**src/rtl/modem_axil_pkg.sv**
```systemverilog
// modem_axil_pkg
//   Shared definitions for the AXI4-Lite command master.
//   - AXI response codes
//   - FSM state encoding
//   - width of one packed command record {write, addr, wdata, wstrb}
package modem_axil_pkg;

  localparam logic [1:0] RESP_OKAY   = 2'b00;
  localparam logic [1:0] RESP_EXOKAY = 2'b01;
  localparam logic [1:0] RESP_SLVERR = 2'b10;
  localparam logic [1:0] RESP_DECERR = 2'b11;

  typedef enum logic [2:0] {
    ST_IDLE    = 3'd0,
    ST_WR_REQ  = 3'd1,
    ST_WR_RESP = 3'd2,
    ST_RD_REQ  = 3'd3,
    ST_RD_RESP = 3'd4,
    ST_RSP     = 3'd5
  } axil_state_t;

  function automatic int cmd_rec_width(input int addr_w, input int data_w);
    return 1 + addr_w + data_w + data_w / 8;
  endfunction

endpackage

```
**src/rtl/axil_cmd_fifo.sv**
```systemverilog
// axil_cmd_fifo
//   Synchronous FIFO holding DEPTH command records. full/empty are
//   registered so the upstream ready never depends on this cycle's pop.
// Ports:
//   clk, rst          clock, synchronous active-high reset
//   push, push_data   write side (ignored while full)
//   pop, pop_data     read side; pop_data shows the head entry (ignored while empty)
//   full, empty       registered status flags
module axil_cmd_fifo #(
  parameter int WIDTH = 50,
  parameter int DEPTH = 4
) (
  input  logic             clk,
  input  logic             rst,
  input  logic             push,
  input  logic [WIDTH-1:0] push_data,
  input  logic             pop,
  output logic [WIDTH-1:0] pop_data,
  output logic             full,
  output logic             empty
);

  localparam int PTR_W = (DEPTH > 1) ? $clog2(DEPTH) : 1;
  localparam logic [PTR_W-1:0] PTR_ONE  = PTR_W'(1);
  localparam logic [PTR_W:0]   CNT_ONE  = (PTR_W + 1)'(1);
  localparam logic [PTR_W:0]   CNT_FULL = (PTR_W + 1)'(DEPTH);

  logic [WIDTH-1:0] mem [DEPTH];
  logic [PTR_W-1:0] wr_ptr;
  logic [PTR_W-1:0] rd_ptr;
  logic [PTR_W:0]   count;
  logic [PTR_W:0]   count_nxt;
  logic             do_push;
  logic             do_pop;

  assign do_push  = push && !full;
  assign do_pop   = pop && !empty;
  assign pop_data = mem[rd_ptr];

  always_comb begin
    count_nxt = count;
    if (do_push && !do_pop)
      count_nxt = count + CNT_ONE;
    else if (!do_push && do_pop)
      count_nxt = count - CNT_ONE;
  end

  always_ff @(posedge clk) begin
    if (do_push)
      mem[wr_ptr] <= push_data;
  end

  always_ff @(posedge clk) begin
    if (rst) begin
      wr_ptr <= '0;
      rd_ptr <= '0;
      count  <= '0;
      full   <= 1'b0;
      empty  <= 1'b1;
    end else begin
      if (do_push)
        wr_ptr <= wr_ptr + PTR_ONE;
      if (do_pop)
        rd_ptr <= rd_ptr + PTR_ONE;
      count <= count_nxt;
      full  <= (count_nxt == CNT_FULL);
      empty <= (count_nxt == '0);
    end
  end

endmodule

```
**src/rtl/axil_cmd_master.sv**
```systemverilog
// axil_cmd_master
//   AXI4-Lite master sequencer. Commands are queued in axil_cmd_fifo and
//   issued one transaction at a time; each produces exactly one response.
// Ports:
//   clk, rst                     clock, synchronous active-high reset
//   cmd_valid/ready/write/addr/wdata/wstrb   command stream in
//   rsp_valid/ready/rdata/resp/timeout       response stream out
//   m_axi_aw*/w*/b*/ar*/r*       AXI4-Lite master channels
//   busy                         queue non-empty or transaction in flight
// Build option:
//   AXIL_MASTER_TIMEOUT_EN  enables a per-transaction watchdog of
//   TIMEOUT_CYCLES cycles; an expired transaction returns SLVERR with
//   rsp_timeout=1. Without it the FSM waits forever and rsp_timeout=0.
//
// state      | meaning
// -----------+---------------------------------------------------
// ST_IDLE    | waiting for a queued command; pops it on entry out
// ST_WR_REQ  | awvalid/wvalid up, each dropped on its own ready
// ST_WR_RESP | bready up, waiting for bvalid
// ST_RD_REQ  | arvalid up, waiting for arready
// ST_RD_RESP | rready up, waiting for rvalid
// ST_RSP     | rsp_valid up, holding response until rsp_ready
module axil_cmd_master
  import modem_axil_pkg::*;
#(
  parameter int ADDR_WIDTH     = 13,
  parameter int DATA_WIDTH     = 32,
  parameter int CMD_DEPTH      = 4,
  parameter int TIMEOUT_CYCLES = 256
) (
  input  logic                    clk,
  input  logic                    rst,
  input  logic                    cmd_valid,
  output logic                    cmd_ready,
  input  logic                    cmd_write,
  input  logic [ADDR_WIDTH-1:0]   cmd_addr,
  input  logic [DATA_WIDTH-1:0]   cmd_wdata,
  input  logic [DATA_WIDTH/8-1:0] cmd_wstrb,
  output logic                    rsp_valid,
  input  logic                    rsp_ready,
  output logic [DATA_WIDTH-1:0]   rsp_rdata,
  output logic [1:0]              rsp_resp,
  output logic                    rsp_timeout,
  output logic [ADDR_WIDTH-1:0]   m_axi_awaddr,
  output logic [2:0]              m_axi_awprot,
  output logic                    m_axi_awvalid,
  input  logic                    m_axi_awready,
  output logic [DATA_WIDTH-1:0]   m_axi_wdata,
  output logic [DATA_WIDTH/8-1:0] m_axi_wstrb,
  output logic                    m_axi_wvalid,
  input  logic                    m_axi_wready,
  input  logic [1:0]              m_axi_bresp,
  input  logic                    m_axi_bvalid,
  output logic                    m_axi_bready,
  output logic [ADDR_WIDTH-1:0]   m_axi_araddr,
  output logic [2:0]              m_axi_arprot,
  output logic                    m_axi_arvalid,
  input  logic                    m_axi_arready,
  input  logic [DATA_WIDTH-1:0]   m_axi_rdata,
  input  logic [1:0]              m_axi_rresp,
  input  logic                    m_axi_rvalid,
  output logic                    m_axi_rready,
  output logic                    busy
);

  localparam int STRB_W = DATA_WIDTH / 8;
  localparam int REC_W  = cmd_rec_width(ADDR_WIDTH, DATA_WIDTH);

  axil_state_t              state;
  logic [REC_W-1:0]         push_data;
  logic [REC_W-1:0]         pop_data;
  logic                     fifo_full;
  logic                     fifo_empty;
  logic                     pop;
  logic                     pop_write;
  logic [ADDR_WIDTH-1:0]    pop_addr;
  logic [DATA_WIDTH-1:0]    pop_wdata;
  logic [STRB_W-1:0]        pop_wstrb;
  logic                     aw_ok;
  logic                     w_ok;
  logic                     timeout_hit;

  assign push_data = {cmd_write, cmd_addr, cmd_wdata, cmd_wstrb};
  assign pop_write = pop_data[REC_W-1];
  assign pop_addr  = pop_data[REC_W-2 -: ADDR_WIDTH];
  assign pop_wdata = pop_data[STRB_W +: DATA_WIDTH];
  assign pop_wstrb = pop_data[STRB_W-1:0];

  assign pop       = (state == ST_IDLE) && !fifo_empty;
  assign cmd_ready = !fifo_full;
  assign busy      = !fifo_empty || (state != ST_IDLE);

  assign m_axi_awprot = 3'b000;
  assign m_axi_arprot = 3'b000;

  // A channel counts as done once its valid is low or is being accepted now.
  assign aw_ok = !m_axi_awvalid || m_axi_awready;
  assign w_ok  = !m_axi_wvalid || m_axi_wready;

  axil_cmd_fifo #(
    .WIDTH (REC_W),
    .DEPTH (CMD_DEPTH)
  ) u_fifo (
    .clk       (clk),
    .rst       (rst),
    .push      (cmd_valid),
    .push_data (push_data),
    .pop       (pop),
    .pop_data  (pop_data),
    .full      (fifo_full),
    .empty     (fifo_empty)
  );

`ifdef AXIL_MASTER_TIMEOUT_EN
  localparam int TMO_W = $clog2(TIMEOUT_CYCLES + 1);
  localparam logic [TMO_W-1:0] TMO_LAST = TMO_W'(TIMEOUT_CYCLES - 1);
  localparam logic [TMO_W-1:0] TMO_ONE  = TMO_W'(1);

  logic [TMO_W-1:0] wd_cnt;
  logic             tmo_flag;
  logic             xfer_done;

  // A handshake that completes on the expiry cycle wins over the abort.
  assign xfer_done = ((state == ST_WR_REQ)  && aw_ok && w_ok) ||
                     ((state == ST_WR_RESP) && m_axi_bvalid)  ||
                     ((state == ST_RD_REQ)  && m_axi_arready) ||
                     ((state == ST_RD_RESP) && m_axi_rvalid);
  assign timeout_hit = (state != ST_IDLE) && (state != ST_RSP) && (wd_cnt == TMO_LAST);
  assign rsp_timeout = tmo_flag;
`else
  logic unused_tmo_cfg;
  assign unused_tmo_cfg = ^TIMEOUT_CYCLES;
  assign timeout_hit    = 1'b0;
  assign rsp_timeout    = 1'b0;
`endif

  always_ff @(posedge clk) begin
    if (rst) begin
      state         <= ST_IDLE;
      m_axi_awaddr  <= '0;
      m_axi_awvalid <= 1'b0;
      m_axi_wdata   <= '0;
      m_axi_wstrb   <= '0;
      m_axi_wvalid  <= 1'b0;
      m_axi_bready  <= 1'b0;
      m_axi_araddr  <= '0;
      m_axi_arvalid <= 1'b0;
      m_axi_rready  <= 1'b0;
      rsp_valid     <= 1'b0;
      rsp_rdata     <= '0;
      rsp_resp      <= RESP_OKAY;
`ifdef AXIL_MASTER_TIMEOUT_EN
      wd_cnt        <= '0;
      tmo_flag      <= 1'b0;
`endif
    end else begin
      case (state)
        ST_IDLE: begin
          if (!fifo_empty) begin
            if (pop_write) begin
              m_axi_awaddr  <= pop_addr;
              m_axi_wdata   <= pop_wdata;
              m_axi_wstrb   <= pop_wstrb;
              m_axi_awvalid <= 1'b1;
              m_axi_wvalid  <= 1'b1;
              state         <= ST_WR_REQ;
            end else begin
              m_axi_araddr  <= pop_addr;
              m_axi_arvalid <= 1'b1;
              state         <= ST_RD_REQ;
            end
          end
        end
        ST_WR_REQ: begin
          if (m_axi_awvalid && m_axi_awready)
            m_axi_awvalid <= 1'b0;
          if (m_axi_wvalid && m_axi_wready)
            m_axi_wvalid <= 1'b0;
          if (aw_ok && w_ok) begin
            m_axi_bready <= 1'b1;
            state        <= ST_WR_RESP;
          end
        end
        ST_WR_RESP: begin
          if (m_axi_bvalid) begin
            m_axi_bready <= 1'b0;
            rsp_rdata    <= '0;
            rsp_resp     <= m_axi_bresp;
            rsp_valid    <= 1'b1;
            state        <= ST_RSP;
          end
        end
        ST_RD_REQ: begin
          if (m_axi_arready) begin
            m_axi_arvalid <= 1'b0;
            m_axi_rready  <= 1'b1;
            state         <= ST_RD_RESP;
          end
        end
        ST_RD_RESP: begin
          if (m_axi_rvalid) begin
            m_axi_rready <= 1'b0;
            rsp_rdata    <= m_axi_rdata;
            rsp_resp     <= m_axi_rresp;
            rsp_valid    <= 1'b1;
            state        <= ST_RSP;
          end
        end
        ST_RSP: begin
          if (rsp_ready) begin
            rsp_valid <= 1'b0;
            state     <= ST_IDLE;
          end
        end
        default: state <= ST_IDLE;
      endcase

`ifdef AXIL_MASTER_TIMEOUT_EN
      // Held at zero in IDLE so it starts from zero on the first active cycle.
      if (state == ST_IDLE) begin
        wd_cnt <= '0;
        if (!fifo_empty)
          tmo_flag <= 1'b0;
      end else if (state != ST_RSP) begin
        wd_cnt <= wd_cnt + TMO_ONE;
      end

      if (timeout_hit && !xfer_done) begin
        m_axi_awvalid <= 1'b0;
        m_axi_wvalid  <= 1'b0;
        m_axi_bready  <= 1'b0;
        m_axi_arvalid <= 1'b0;
        m_axi_rready  <= 1'b0;
        rsp_rdata     <= '0;
        rsp_resp      <= RESP_SLVERR;
        rsp_valid     <= 1'b1;
        tmo_flag      <= 1'b1;
        state         <= ST_RSP;
      end
`endif
    end
  end

endmodule

```
**config.mk**
```make
export PLATFORM = asap7
export DESIGN_NAME = axil_cmd_master
export DESIGN_NICKNAME = d
export VERILOG_FILES = /design/src/rtl/modem_axil_pkg.sv /design/src/rtl/axil_cmd_fifo.sv /design/src/rtl/axil_cmd_master.sv
export SDC_FILE = /design/constraint.sdc
export NUM_CORES = 1
export LEC_CHECK = 0
export BUFFER_PORTS_ARGS = -buffer_cell BUFx2_ASAP7_75t_R
export CELL_PAD_IN_SITES_DETAIL_PLACEMENT = 0
export CELL_PAD_IN_SITES_GLOBAL_PLACEMENT = 1
export CORE_UTILIZATION = 28
export CORNER = TC
export DETAILED_ROUTE_END_ITERATION = 10
export GPL_ROUTABILITY_DRIVEN = 0
export PLACE_DENSITY_LB_ADDON = 0.1
export SYNTH_ARGS = -nofsm -noshare
export SYNTH_HDL_FRONTEND = slang
export SYNTH_SLANG_ARGS = --single-unit
```
**constraint.sdc**
```tcl
# times in ps, capacitances in fF
create_clock -name clk -period 400 [get_ports clk]
set_clock_uncertainty 15 [all_clocks]
set_input_delay 60 -clock clk [delete_from_list [all_inputs] [get_ports clk]]
set_output_delay 60 -clock clk [all_outputs]
set_load 1 [all_outputs]
```
# Yosys cells after proc, flatten, opt, wreduce, memory -nomap -nowiden
# Memory sizes are Yosys's and may differ from the RTL's. A register that Yosys moved wholly into a read port is not among the register bits.
# Cells that the tools add are included.
[word_totals]
register_bits = 114
ram_bits = 200
memories = 1
[op_classes]
addsub = 4
n_eq_ne = 16
mux = 40
bitwise_logic = 2
reduce_logical = 36
[memory_table]
columns = ["name", "depth", "width", "rd", "rd_ports_with_merged_regs", "wr", "line", "text"]
rows = [
  ["u_fifo.mem", 4, 50, 1, 1, 1, "axil_cmd_fifo.sv:28", "logic [WIDTH-1:0] mem [DEPTH];"],
]
[ops]
columns = ["cell", "count"]
rows = [
  ["2-to-1 mux 32 bit", 2],
  ["one-hot mux 32 bit (2 select lines)", 1],
  ["2-to-1 mux 3 bit", 8],
  ["inequality test 2 bit (second input constant)", 10],
  ["one-hot mux 3 bit (6 select lines)", 1],
  ["2-to-1 mux 1 bit", 16],
  ["AND reduction 4 bit", 4],
  ["AND reduction 3 bit", 5],
  ["2-to-1 mux 2 bit", 5],
  ["one-hot mux 1 bit (2 select lines)", 5],
  ["nonzero test 2 bit", 5],
  ["equality test 3 bit (second input constant)", 3],
  ["logical AND 1 bit", 8],
  ["equality test 3 x 2 -> 1 bit (second input constant)", 2],
  ["logical NOT 1 bit", 6],
  ["logical NOT 3 bit", 2],
  ["AND reduction 6 bit", 1],
  ["nonzero test 3 bit", 2],
  ["adder 2 x 1 -> 2 bit (second input constant)", 2],
  ["one-hot mux 2 bit (2 select lines)", 1],
  ["adder 3 x 1 -> 3 bit (second input constant)", 1],
  ["equality test 3 x 1 -> 1 bit (second input constant)", 1],
  ["logical OR 1 bit", 3],
  ["one-hot mux 1 bit (3 select lines)", 1],
  ["other kinds (2)", 3],
]

# Logic depth before layout (Yosys ltp)
# Gate-level depths: netlist of run 1.
[depth]
depth_word = 7
depth_mapped = 9

# By module
# Synthesis of run 1 repeated with hierarchy kept, for this count alone.
[hier_totals]
cells_unflattened = 1622
hier_area_um2 = 204.178
[modules_own_cells]
columns = ["module", "n_inst", "cells_each", "area_each_um2", "seq_area_each_um2"]
rows = [
  ["axil_cmd_fifo", 1, 1085, 137.256, 61.528],
  ["axil_cmd_master", 1, 537, 66.922, 30.618],
]

# Worst setup path before layout of run 1
# No wires, ideal clock.
[synth_timing]
path_kind = "reg-to-reg"
startpoint = "register (tool-made name)"
endpoint = "register m_axi_awaddr[0]"
setup_ps = 20.1
arrival_ps = 251.0
path_slack_ps = 113.8
stages_incl_launch_ff = 6
n_path_buf = 1
synth_period_minus_slack_ps = 286.2
cell_sequence = "DFFHQNx1 > INVx1 > OA211x2 > OAI21x1 > BUFx2 > OA211x2"
[synth_lines]
columns = ["item", "line", "text"]
rows = [
  ["end signal: assignment", "axil_cmd_master.sv:161", "m_axi_awaddr <= pop_addr;"],
  ["end: declaration", "axil_cmd_master.sv:44", "output logic [ADDR_WIDTH-1:0] m_axi_awaddr,"],
]

# Worst setup path in the final report of run 1
[layout_timing]
startpoint = "register state[0]"
endpoint = "register m_axi_wdata[28]"
[layout_via]
elab_chain_cells = 2
[layout_lines]
columns = ["item", "line", "text"]
rows = [
  ["start: declaration", "axil_cmd_master.sv:69", "axil_state_t state;"],
  ["start signal: assignment", "axil_cmd_master.sv:139", "state <= ST_IDLE;"],
  ["start signal: assignment", "axil_cmd_master.sv:166", "state <= ST_WR_REQ;"],
  ["start signal: assignment", "axil_cmd_master.sv:170", "state <= ST_RD_REQ;"],
  ["logical NOT 3 bit", "axil_cmd_master.sv:157", "case (state)"],
  ["AND reduction 3 bit (no line)", "--", ""],
  ["end signal: assignment", "axil_cmd_master.sv:162", "m_axi_wdata <= pop_wdata;"],
  ["end: declaration", "axil_cmd_master.sv:48", "output logic [DATA_WIDTH-1:0] m_axi_wdata,"],
]
# Every way passes these cells.
# A chain may end at the register's enable or synchronous reset.

==> results of run 1 <==
## layer usage
metal | wire, um | track usage [%] | share of wire (%)
M2 | 2220 | 16.9 | 47
M3 | 2110 | 13.0 | 45
M4 | 243 | 1.40 | 5.2
M5 | 135 | 1.42 | 2.9
M6 | 0 | 0 | 0
M7 | 0 | 0 | 0
## cell usage in the layout, fill, tap and decap left out, types with 10 or more instances in the layout
| cell | n |
|---|---|
| NOR2x1 | 203 |
| OA211x2 | 117 |
| DFFHQNx1 | 314 |
| BUFx6f | 10 |
| BUFx3 | 13 |
| AND3x1 | 40 |
| AND2x2 | 44 |
| OA21x2 | 36 |
| INVx1 | 165 |
| NAND2x1 | 119 |
| OR2x2 | 50 |
| BUFx2 | 367 |
| AO21x1 | 257 |
| OAI21x1 | 52 |
| BUFx16f | 18 |
## worst max-delay path, stage by stage, from the launching register on
cell	delay (ps)
DFFHQNx1	94
AND4x1	57
OAI21x1	23
BUFx6f	37
NAND2x1	29
OA211x2	31
## registers in the layout, indices dropped and copies added, names as in the netlist, 3 cells and up, named ones only
register and count:
u_fifo.mem 200, m_axi_wdata 32, rsp_rdata 32, m_axi_araddr 13, m_axi_awaddr 13, m_axi_wstrb 4
state 3, u_fifo.count 3
## synthesized netlist by cell type
cell type	n
OA22x2	1
AND3x1	40
NOR2x1	203
OR2x2	50
AND3x2	1
TIELOx1	1
AOI21x1	6
BUFx3	6
XOR2x2	1
BUFx12f	1
XNOR2x2	4
AND4x1	9
INVx1	168
OR4x1	4
AO21x1	257
OR3x1	9
AOI211x1	2
OA211x2	117
INVx2	1
DFFHQNx1	316
AND5x1	1
BUFx6f	9
AO21x2	1
OA21x2	36
BUFx2	106
AND2x2	44
OAI21x1	52
NAND2x1	119
## report_power, final
group	internal [mW]	switching (mW)	total, mW
Combinational	0.722	0.595	1.32
Clock	0.386	0.348	0.734
Sequential	1.58	0.267	1.84
## worst max-delay path by stage
stage / from / endpoint / slack, ps / cells past startpoint
floorplan: flip-flop / m_axi_awaddr[0] / 114 / 5
global placement: state[2] / rsp_rdata[2] / 78 / 5
detailed placement: state[0] / m_axi_wdata[28] / 76 / 5
CTS: state[0] / busy / 41 / 3
global route: state[0] / m_axi_wdata[24] / 26 / 5
finish: state[0] / m_axi_wdata[28] / 46 / 5
## layout make-up
type	count	area share (%)
Sequential cell	316	39.2
Multi-Input combinational cell	957	38.4
Timing Repair Buffer	389	12.6
Inverter	169	3.18
Clock buffer	30	3.15
Tap cell	246	3.05
Clock inverter	4	0.273
Tie cell	7	0.130
## per-stage QoR
| stage | power (mW) | util [%] | cells |
|---|---|---|---|
| after floorplan | 2.97 | - | 1571 |
| after global placement | 3.18 | 30.5 | 1918 |
| after detailed placement | 3.18 | 30.5 | 1918 |
| after CTS | 3.94 | 33.3 | 2118 |
| after global routing | 4.06 | 33.3 | 2118 |
| final | 3.90 | 33.3 | 2118 |
## kinds of logic (layout without fill, tap and decap cells)
group | Yosys count | after routing | share of synthesized area [%]
AO/OA/AOI/OAI | 472 | 472 | 23.6
XOR/XNOR | 5 | 5 | 0.402
buffers and inverters | 291 | 592 | 8.63
flip-flops | 316 | 316 | 46.2
other | 1 | 7 | 0.0219
AND/OR/NAND/NOR | 480 | 480 | 21.2
## timing repair
item,in CTS,in global routing
endpoints found under the setup margin,0,0
endpoints found under the hold margin,241,0
hold buffers,166,0
==> results.sh, run 1 <==
export IMPL_status="complete, no violations"
export IMPL_netlist_area_leader_share_pct=46.2
export IMPL_synth_seq_cells=316
export IMPL_io_pins=206
export IMPL_whs_ps=6.57
export IMPL_htree_levels=1
export IMPL_stdcell_area_um2=235
export IMPL_period_needed_ps=354
export IMPL_peakVddDrop_mv=4.25
export IMPL_dr_pass1_iters=3
export IMPL_drt_iter0_markers=217
export IMPL_rsz0062_at_grt="no"
export IMPL_power_per_cell_area_mw_per_mm2=16600
export IMPL_whs_endpoint="rsp_rdata[26]"
export IMPL_r2r_end="m_axi_wdata[28]"
export IMPL_ys_types=28
export IMPL_io_buffers=198
export IMPL_yosysTopAreaCell="DFFHQNx1"
export IMPL_clkSlewWorstSetupHoldPaths_ps=17
export IMPL_fp_dieArea_um2=824
export IMPL_fmax_ghz=2.83
export IMPL_crit_path_end_kind="flip-flop"
export IMPL_num_vias=13600
export IMPL_synth_yosys_seq_area_share_pct=46.2
export IMPL_slew_violations=0
export IMPL_rows=98
export IMPL_postSynthAreaPerCell_um2=0.128
export IMPL_synthToLayoutAreaGrowth_pct=17.7
export IMPL_cts_resized=0
export IMPL_reg2reg_setup_slack_ps=46
export IMPL_antenna_cells=0
export IMPL_setup_violations=0
export IMPL_fillerInstances=3467
export IMPL_relSlewSlack_pct=47.6
export IMPL_place_area_um2=215
export IMPL_report_final_hold_viol_count=0
export IMPL_core_area_um2=704
export IMPL_hp_start="m_axi_rdata[26]"
export IMPL_cts_sinks=316
export IMPL_die_w_um=28.7
export IMPL_synthesis_area_um2=200
export IMPL_total_leakage_power_nw=210
export IMPL_start_util_pct=28.3
export IMPL_regArea_um2=92.2
export IMPL_postRouteAntennaNets=0
export IMPL_ys_warn_count=1
export IMPL_period_share_pct=88.4
export IMPL_hold_class="in -> reg"
export IMPL_path_max_fanout=60
export IMPL_root_buffer="BUFx8"
export IMPL_grt_max_degree=101
export IMPL_numCtsBuffers=21
export IMPL_multi_input_area_um2=90.2
export IMPL_cap_violations=0
export IMPL_die_h_um=28.7
export IMPL_startpoint_type="flip-flop"
export IMPL_place_ws_ps=75.7
export IMPL_worstRegToRegCells=5
export IMPL_path_class="reg -> reg"
export IMPL_finalWorstSetupSlack_ps=46.3
export IMPL_overflow=0
export IMPL_grt_usage_pct=6.71
export IMPL_routedWlPerCell_um=2.22
export IMPL_cts_tree="built"
export IMPL_synthesis_instances=1565
export IMPL_drc_errors=0
export IMPL_hpwl_um=2890
export IMPL_nets=1956
export IMPL_crit_required_ps=458
export IMPL_clockBufferDepth=3
export IMPL_insertion_delay_ps=94
export IMPL_drt_wl_total_um=4710
export IMPL_reg2reg_from="state[0]"
export IMPL_arrival_ps=412
export IMPL_vias_per_cell=6.42
export IMPL_grt_pass1_wl_um=7130
export IMPL_drive_gt1_share_pct=36.5
export IMPL_whs_path_depth=4
export IMPL_synth_area_leaders="DFFHQNx1, AO21x1, NOR2x1"
export IMPL_grt_pass1_vias=12800
export IMPL_worst_pin_slew_ps=168
export IMPL_tns_ps=0
export IMPL_cts_setup_buffers=0
Note: power is estimated with default switching activity, not from simulation.
==> run 2, diff against run 1 <==
- CORE_UTILIZATION: 28 -> 38
- SYNTH_HIERARCHICAL: not set -> 1
- SYNTH_MINIMUM_KEEP_SIZE: not set -> 0
==> run 2 against run 1 <==
  * Non-clock buffer count decreased by 12
  * Combinational power is 14% lower
  * Clock power is 2% lower
  * Largest cell class unchanged
==> results.sh, run 2 <==
export IMPL_status="complete, no violations"
export IMPL_grt_pass1_vias=12600
export IMPL_async_flop_share_pct=0
export IMPL_clockBufferDepth=3
export IMPL_finalWorstSetupSlack_ps=17.2
export IMPL_worstRegToRegCells=7
export IMPL_setup_violations=0
export IMPL_synth_seq_cells=316
export IMPL_period_needed_ps=383
export IMPL_use_m4_pct=1.78
export IMPL_cts_sinks=316
export IMPL_rows=85
export IMPL_hpwl_um=2790
export IMPL_core_area_um2=530
export IMPL_largest_register_ffs=200
export IMPL_netlist_area_leader_share_pct=45.1
export IMPL_setup_worst_path_end="rsp_resp[0]"
export IMPL_drive_gt1_share_pct=35.6
export IMPL_regMostFlops="u_fifo/mem"
export IMPL_grt_usage_pct=8.28
export IMPL_num_vias=14000
export IMPL_relSlewSlack_pct=31.8
export IMPL_path_max_fanout=35
export IMPL_report_final_hold_viol_count=0
export IMPL_synthToLayoutAreaGrowth_pct=14.4
export IMPL_antenna_cells=0
export IMPL_grt_pass1_wl_um=6850
export IMPL_startpoint_type="flip-flop"
export IMPL_synth_commonest_cells="DFFHQNx1, AO21x1, INVx1, NOR2x1, NAND2x1"
export IMPL_cap_violations=0
export IMPL_power_per_cell_area_mw_per_mm2=15200
export IMPL_total_leakage_power_nw=209
export IMPL_synth_area_leaders="DFFHQNx1, AO21x1, NOR2x1"
export IMPL_insertion_delay_ps=91
export IMPL_path_class="reg -> reg"
export IMPL_reg2reg_setup_slack_ps=17
export IMPL_fin_util_pct=44.0
export IMPL_m4_length_um=268
export IMPL_peakVddDrop_mv=4.28
export IMPL_grtUsagem2_pct=20.8
export IMPL_crit_path_end_kind="flip-flop"
export IMPL_largest_registers="u_fifo/mem: 200 flops, m_axi_wdata: 32 flops, rsp_rdata: 32 flops"
export IMPL_drt_iter0_markers=275
export IMPL_postRouteAntennaNets=0
export IMPL_clkSlewWorstSetupHoldPaths_ps=18
export IMPL_tns_ps=0
export IMPL_ys_warn_count=33
export IMPL_synth_main_ff_cell="DFFHQNx1"
export IMPL_nets=1995
export IMPL_yosysMostFrequentCell="DFFHQNx1"
export IMPL_rsz0062_at_grt="no"
export IMPL_synthesis_instances=1622
export IMPL_drt_wl_total_um=4480
export IMPL_place_ws_ps=56.4
export IMPL_busiest_layer="M2"
export IMPL_crit_path_start="state[2]"
export IMPL_fp_dieArea_um2=634
export IMPL_die_w_um=25.2
export IMPL_drc_errors=0
export IMPL_fmax_ghz=2.61
export IMPL_cts_setup_buffers=0
export IMPL_placedCellCount=1900
export IMPL_cts_hold_buffers=148
export IMPL_r2r_end="rsp_resp[0]"
export IMPL_root_buffer="BUFx8"
export IMPL_reg2reg_from="state[2]"
export IMPL_crit_required_ps=463
export IMPL_htree_levels=1
export IMPL_io_buffers=198
export IMPL_ys_types=34
export IMPL_dr_pass1_iters=4
export IMPL_grt_max_degree=87
export IMPL_postSynthAreaPerCell_um2=0.126
export IMPL_whs_ps=3.39
export IMPL_period_share_pct=95.7
export IMPL_whs_path_depth=4
export IMPL_numCtsBuffers=19
export IMPL_grt_util_m3_pct=16.0
export IMPL_cts_resized=0
export IMPL_synth_yosys_seq_area_share_pct=45.1
export IMPL_wl_m2_um=2050
export IMPL_instances_no_fill=2082
export IMPL_wl_m3_um=2030
export IMPL_overflow=0
export IMPL_die_h_um=25.2
export IMPL_final_common_cell="BUFx2"
export IMPL_yosysTopAreaCell="DFFHQNx1"
export IMPL_io_pins=206
export IMPL_hold_class="in -> reg"
export IMPL_arrival_ps=445
export IMPL_start_util_pct=38.5
export IMPL_worst_pin_slew_ps=218
export IMPL_slew_violations=0
export IMPL_mostFrequentLayoutCells="BUFx2, DFFHQNx1, AO21x1"
export IMPL_synthesis_area_um2=204
export IMPL_vias_per_cell=6.72
export IMPL_routedWlPerCell_um=2.15
export IMPL_cts_tree="built"
run 2: cell count changes after synthesis, sizes merged, moves of 2 or more:
cell	before	now
BUF	122	126
OR4	4	8
AND4	9	5
AOI21	6	4
OR3	9	4
AO21	258	304
NAND2	119	126
INV	169	224
AND3	41	44
OA21	36	85
OAI21	52	2
AND2	44	38
AO221	0	4
OR2	50	1
run 2: through the flow:
stage | total power, mW | instance area (um^2)
CTS | 3.59 | 233
global route | 3.69 | 233
global placement | 2.84 | 215
finish | 3.56 | 233
detailed placement | 2.85 | 215
floorplan | 2.70 | 204
run 2: kinds of logic after synthesis:
logic type	count (synthesis)	share of synthesized area, %
AOI/OAI and AO/OA	520	25.0
xor gates and xnor gates	4	0.314
buffers and inverters	350	10.7
DFF	316	45.1
other	1	0.0214
and+or+nand+nor	431	18.8
run 2: how the worst min path moves through the flow:
stage	startpoint	end	slack, ps
floorplan	rst	u_fifo/count[1]	40
global placement	rsp_resp[0]	rsp_resp[0]	44
detailed placement	rsp_resp[0]	rsp_resp[0]	44
CTS	m_axi_wready	m_axi_wvalid	1
global route	m_axi_wready	m_axi_wvalid	0.3
finish	m_axi_wready	m_axi_wvalid	3
run 2: area by class of cell:
| class | count | area (um^2) |
|---|---|---|
| clock buffers | 29 | 7.23 |
| flip-flops and latches | 316 | 92.2 |
| repair buffers | 377 | 28.4 |
| inverters | 224 | 9.87 |
| fillers | 2856 | 297 |
| clock inverters | 4 | 0.394 |
| multi-input cells | 955 | 90.2 |
| well taps | 170 | 4.96 |
| tie cells | 7 | 0.306 |
run 2: worst max-delay path: stages, from the launching register on:
cell,delay [ps]
DFFHQNx1,89
INVx1,36
AND3x2,31
AO21x2,66
OA211x2,65
BUFx2,21
AOI211x1,13
BUFx2,23
run 2: per-layer routing:
layer	part of all wire (%)	vias to the layer above
M4	6.0	111
M1	-	5804
M5	2.7	0
M7	0	-
M6	0	0
M3	45	517
M2	46	7557
run 2: where the power goes:
group          internal [mW]  leakage [nW]  switching [mW]  total (mW)
combinational          0.628           126           0.513        1.14
clock                  0.381          11.6           0.338       0.719
sequential              1.48          71.6           0.221        1.70
total                   2.49           209            1.07        3.56
==> run 3, diff against run 2 <==
- CORE_UTILIZATION: 38 -> 46
==> run 3 against run 2 <==
  * Sequential power is essentially flat
  * Critical path depth down 1
  * Design area rose by 4.2%
  * The run now ends with negative setup slack unresolved
  * First-iteration DRC count grew 13%
  * Non-clock buffer count up 101
  * Register-to-register slack worse by 17 ps
  * Clock power increased by 3%
  * Utilization is 12 points higher
  * Flip-flop and latch count stayed put
  * Die area fell by 16%
  * Via count rose by 3.9%
==> results.sh, run 3 (synthesis gave the netlist of run 2 again) <==
export IMPL_mostFrequentLayoutCells="BUFx2, DFFHQNx1, AO21x1"
export IMPL_place_area_um2=214
export IMPL_io_pins=206
export IMPL_setup_violations=2
export IMPL_largest_register_ffs=200
export IMPL_wl_m3_um=2040
export IMPL_synthToLayoutAreaGrowth_pct=19.2
export IMPL_m4_length_um=342
export IMPL_crit_path_end_kind="flip-flop"
export IMPL_slew_violations=0
export IMPL_wl_m2_um=1850
export IMPL_cts_sinks=316
export IMPL_fp_dieArea_um2=532
export IMPL_total_leakage_power_nw=221
export IMPL_placedCellCount=1877
export IMPL_drc_errors=0
export IMPL_hp_start="cmd_wdata[19]"
export IMPL_crit_chain="BUFx10 -> BUFx24 -> BUFx24 -> OA211x2 -> AO21x1 -> OA211x2"
export IMPL_start_util_pct=46.8
export IMPL_io_buffers=198
export IMPL_insertion_delay_ps=101
export IMPL_hold_class="in -> reg"
export IMPL_core_area_um2=437
export IMPL_whs_path_depth=4
export IMPL_whs_endpoint="u_fifo/mem[2][23]"
export IMPL_instances_no_fill=2203
export IMPL_root_buffer="BUFx4"
export IMPL_grt_pass1_vias=13400
export IMPL_clkSlewWorstSetupHoldPaths_ps=15
export IMPL_report_final_hold_viol_count=0
export IMPL_tns_ps=-0.367
export IMPL_overflow=0
export IMPL_die_h_um=23.1
export IMPL_path_max_fanout=56
export IMPL_path_class="reg -> reg"
export IMPL_r2r_end="m_axi_wdata[0]"
export IMPL_arrival_ps=476
export IMPL_rows=77
export IMPL_drt_iter0_markers=311
export IMPL_num_vias=14500
export IMPL_htree_levels=2
export IMPL_numCtsBuffers=40
export IMPL_worst_pin_slew_ps=160
export IMPL_period_share_pct=100
export IMPL_power_per_cell_area_mw_per_mm2=14900
export IMPL_peakVddDrop_mv=4.47
export IMPL_critPathMaxStageDelay_ps=78
export IMPL_reg2reg_setup_slack_ps=-0.2
export IMPL_cts_tree="built"
export IMPL_stdcell_area_um2=243
export IMPL_antenna_cells=0
export IMPL_fmax_ghz=2.50
export IMPL_die_w_um=23.1
export IMPL_worstRegToRegCells=6
export IMPL_rsz0062_at_grt="no"
export IMPL_drive_gt1_share_pct=39.9
export IMPL_nets=2117
export IMPL_hpwl_um=2570
export IMPL_drt_wl_total_um=4370
export IMPL_crit_required_ps=476
export IMPL_largest_registers="u_fifo/mem: 200 flops, m_axi_wdata: 32 flops, rsp_rdata: 32 flops"
export IMPL_period_needed_ps=400
export IMPL_postRouteAntennaNets=0
export IMPL_cap_violations=0
export IMPL_whs_ps=9.04
export IMPL_routedWlPerCell_um=1.98
export IMPL_crit_slowest_cell="DFFHQNx3"
export IMPL_violations="negative setup slack"
export IMPL_grt_pass1_wl_um=6750
export IMPL_clockBufferDepth=3
export IMPL_vias_per_cell=6.60
export IMPL_relSlewSlack_pct=50.0
export IMPL_regMostFlops="u_fifo/mem"
export IMPL_grt_usage_pct=9.63
export IMPL_status="finished, violations left"
export IMPL_final_common_cell="BUFx2"
export IMPL_finalWorstSetupSlack_ps=-0.225
export IMPL_startpoint_type="flip-flop"
export IMPL_fin_total_pwr_mw=3.61
export IMPL_dr_pass1_iters=4
export IMPL_grt_max_degree=197
-- run 3: changes by cell type in the layout (fill, tap and decap cells not counted) --
| cell | change |
|---|---|
| INVx8 | -1 |
| BUFx24 | +1 |
| BUFx8 | +33 |
| BUFx6f | -3 |
| BUFx4f | +6 |
| BUFx16f | -13 |
| BUFx10 | -2 |
| INVx5 | -1 |
| BUFx3 | -4 |
| BUFx2 | +116 |
| BUFx4 | +5 |
-- run 3: what timing repair did --
action                                  4_1_cts  5_1_grt
endpoints found under the hold margin       244      117
endpoints found under the setup margin        0       15
resized for setup                             0        0
setup buffers                                 0        1
hold buffers                                212       39
-- run 3: layer usage --
metal	vias up	track usage [%]	share of wire [%]
M7	-	0	0
M6	0	0	0
M5	0	2.37	3.0
M4	136	2.90	7.8
M3	645	19.2	47
M2	7687	22.6	42
M1	6063	-	-
-- run 3: area by class of cell --
type,instances,area (um^2)
timing repair buffer,478,37.1
tap,154,4.49
clock inverter,2,0.146
fill,2418,193
sequential,316,92.2
multi-input combinational,955,90.2
clock buffer,67,9.05
inverter,224,9.87
tie,7,0.306
-- run 3: power by group --
| group | switching, mW | leakage, nW | internal [mW] |
|---|---|---|---|
| clock | 0.332 | 11.7 | 0.407 |
| combinational | 0.523 | 138 | 0.650 |
| sequential | 0.220 | 71.6 | 1.48 |
-- run 3: how the worst max path moves through the flow --
stage                        to      start  slack [ps]  cells after the start
3_5_place_dp    m_axi_araddr[2]  flip-flop          62                      7
4_1_cts             rsp_resp[1]   state[2]          30                      7
6_report         m_axi_wdata[0]  flip-flop        -0.2                      6
2_1_floorplan     m_axi_arvalid  flip-flop          27                     11
3_3_place_gp   m_axi_araddr[11]  flip-flop          64                      7
5_1_grt          m_axi_wdata[1]  flip-flop           5                      6
-- run 3: per-stage QoR --
stage                     utilization (%)  setup WS (ps)
after detailed placement             49.0           62.1
final                                55.7         -0.225
after floorplan                         -           26.5
after global routing                 55.7           5.14
after global placement               49.0           64.3
after CTS                            54.6           30.1
-- run 3: worst max-delay path, delay by kind of cell, from the launching register on --
kind,cells,cell delay (ps)
compound gates,3,110
flops,1,78
buf+inv,3,122
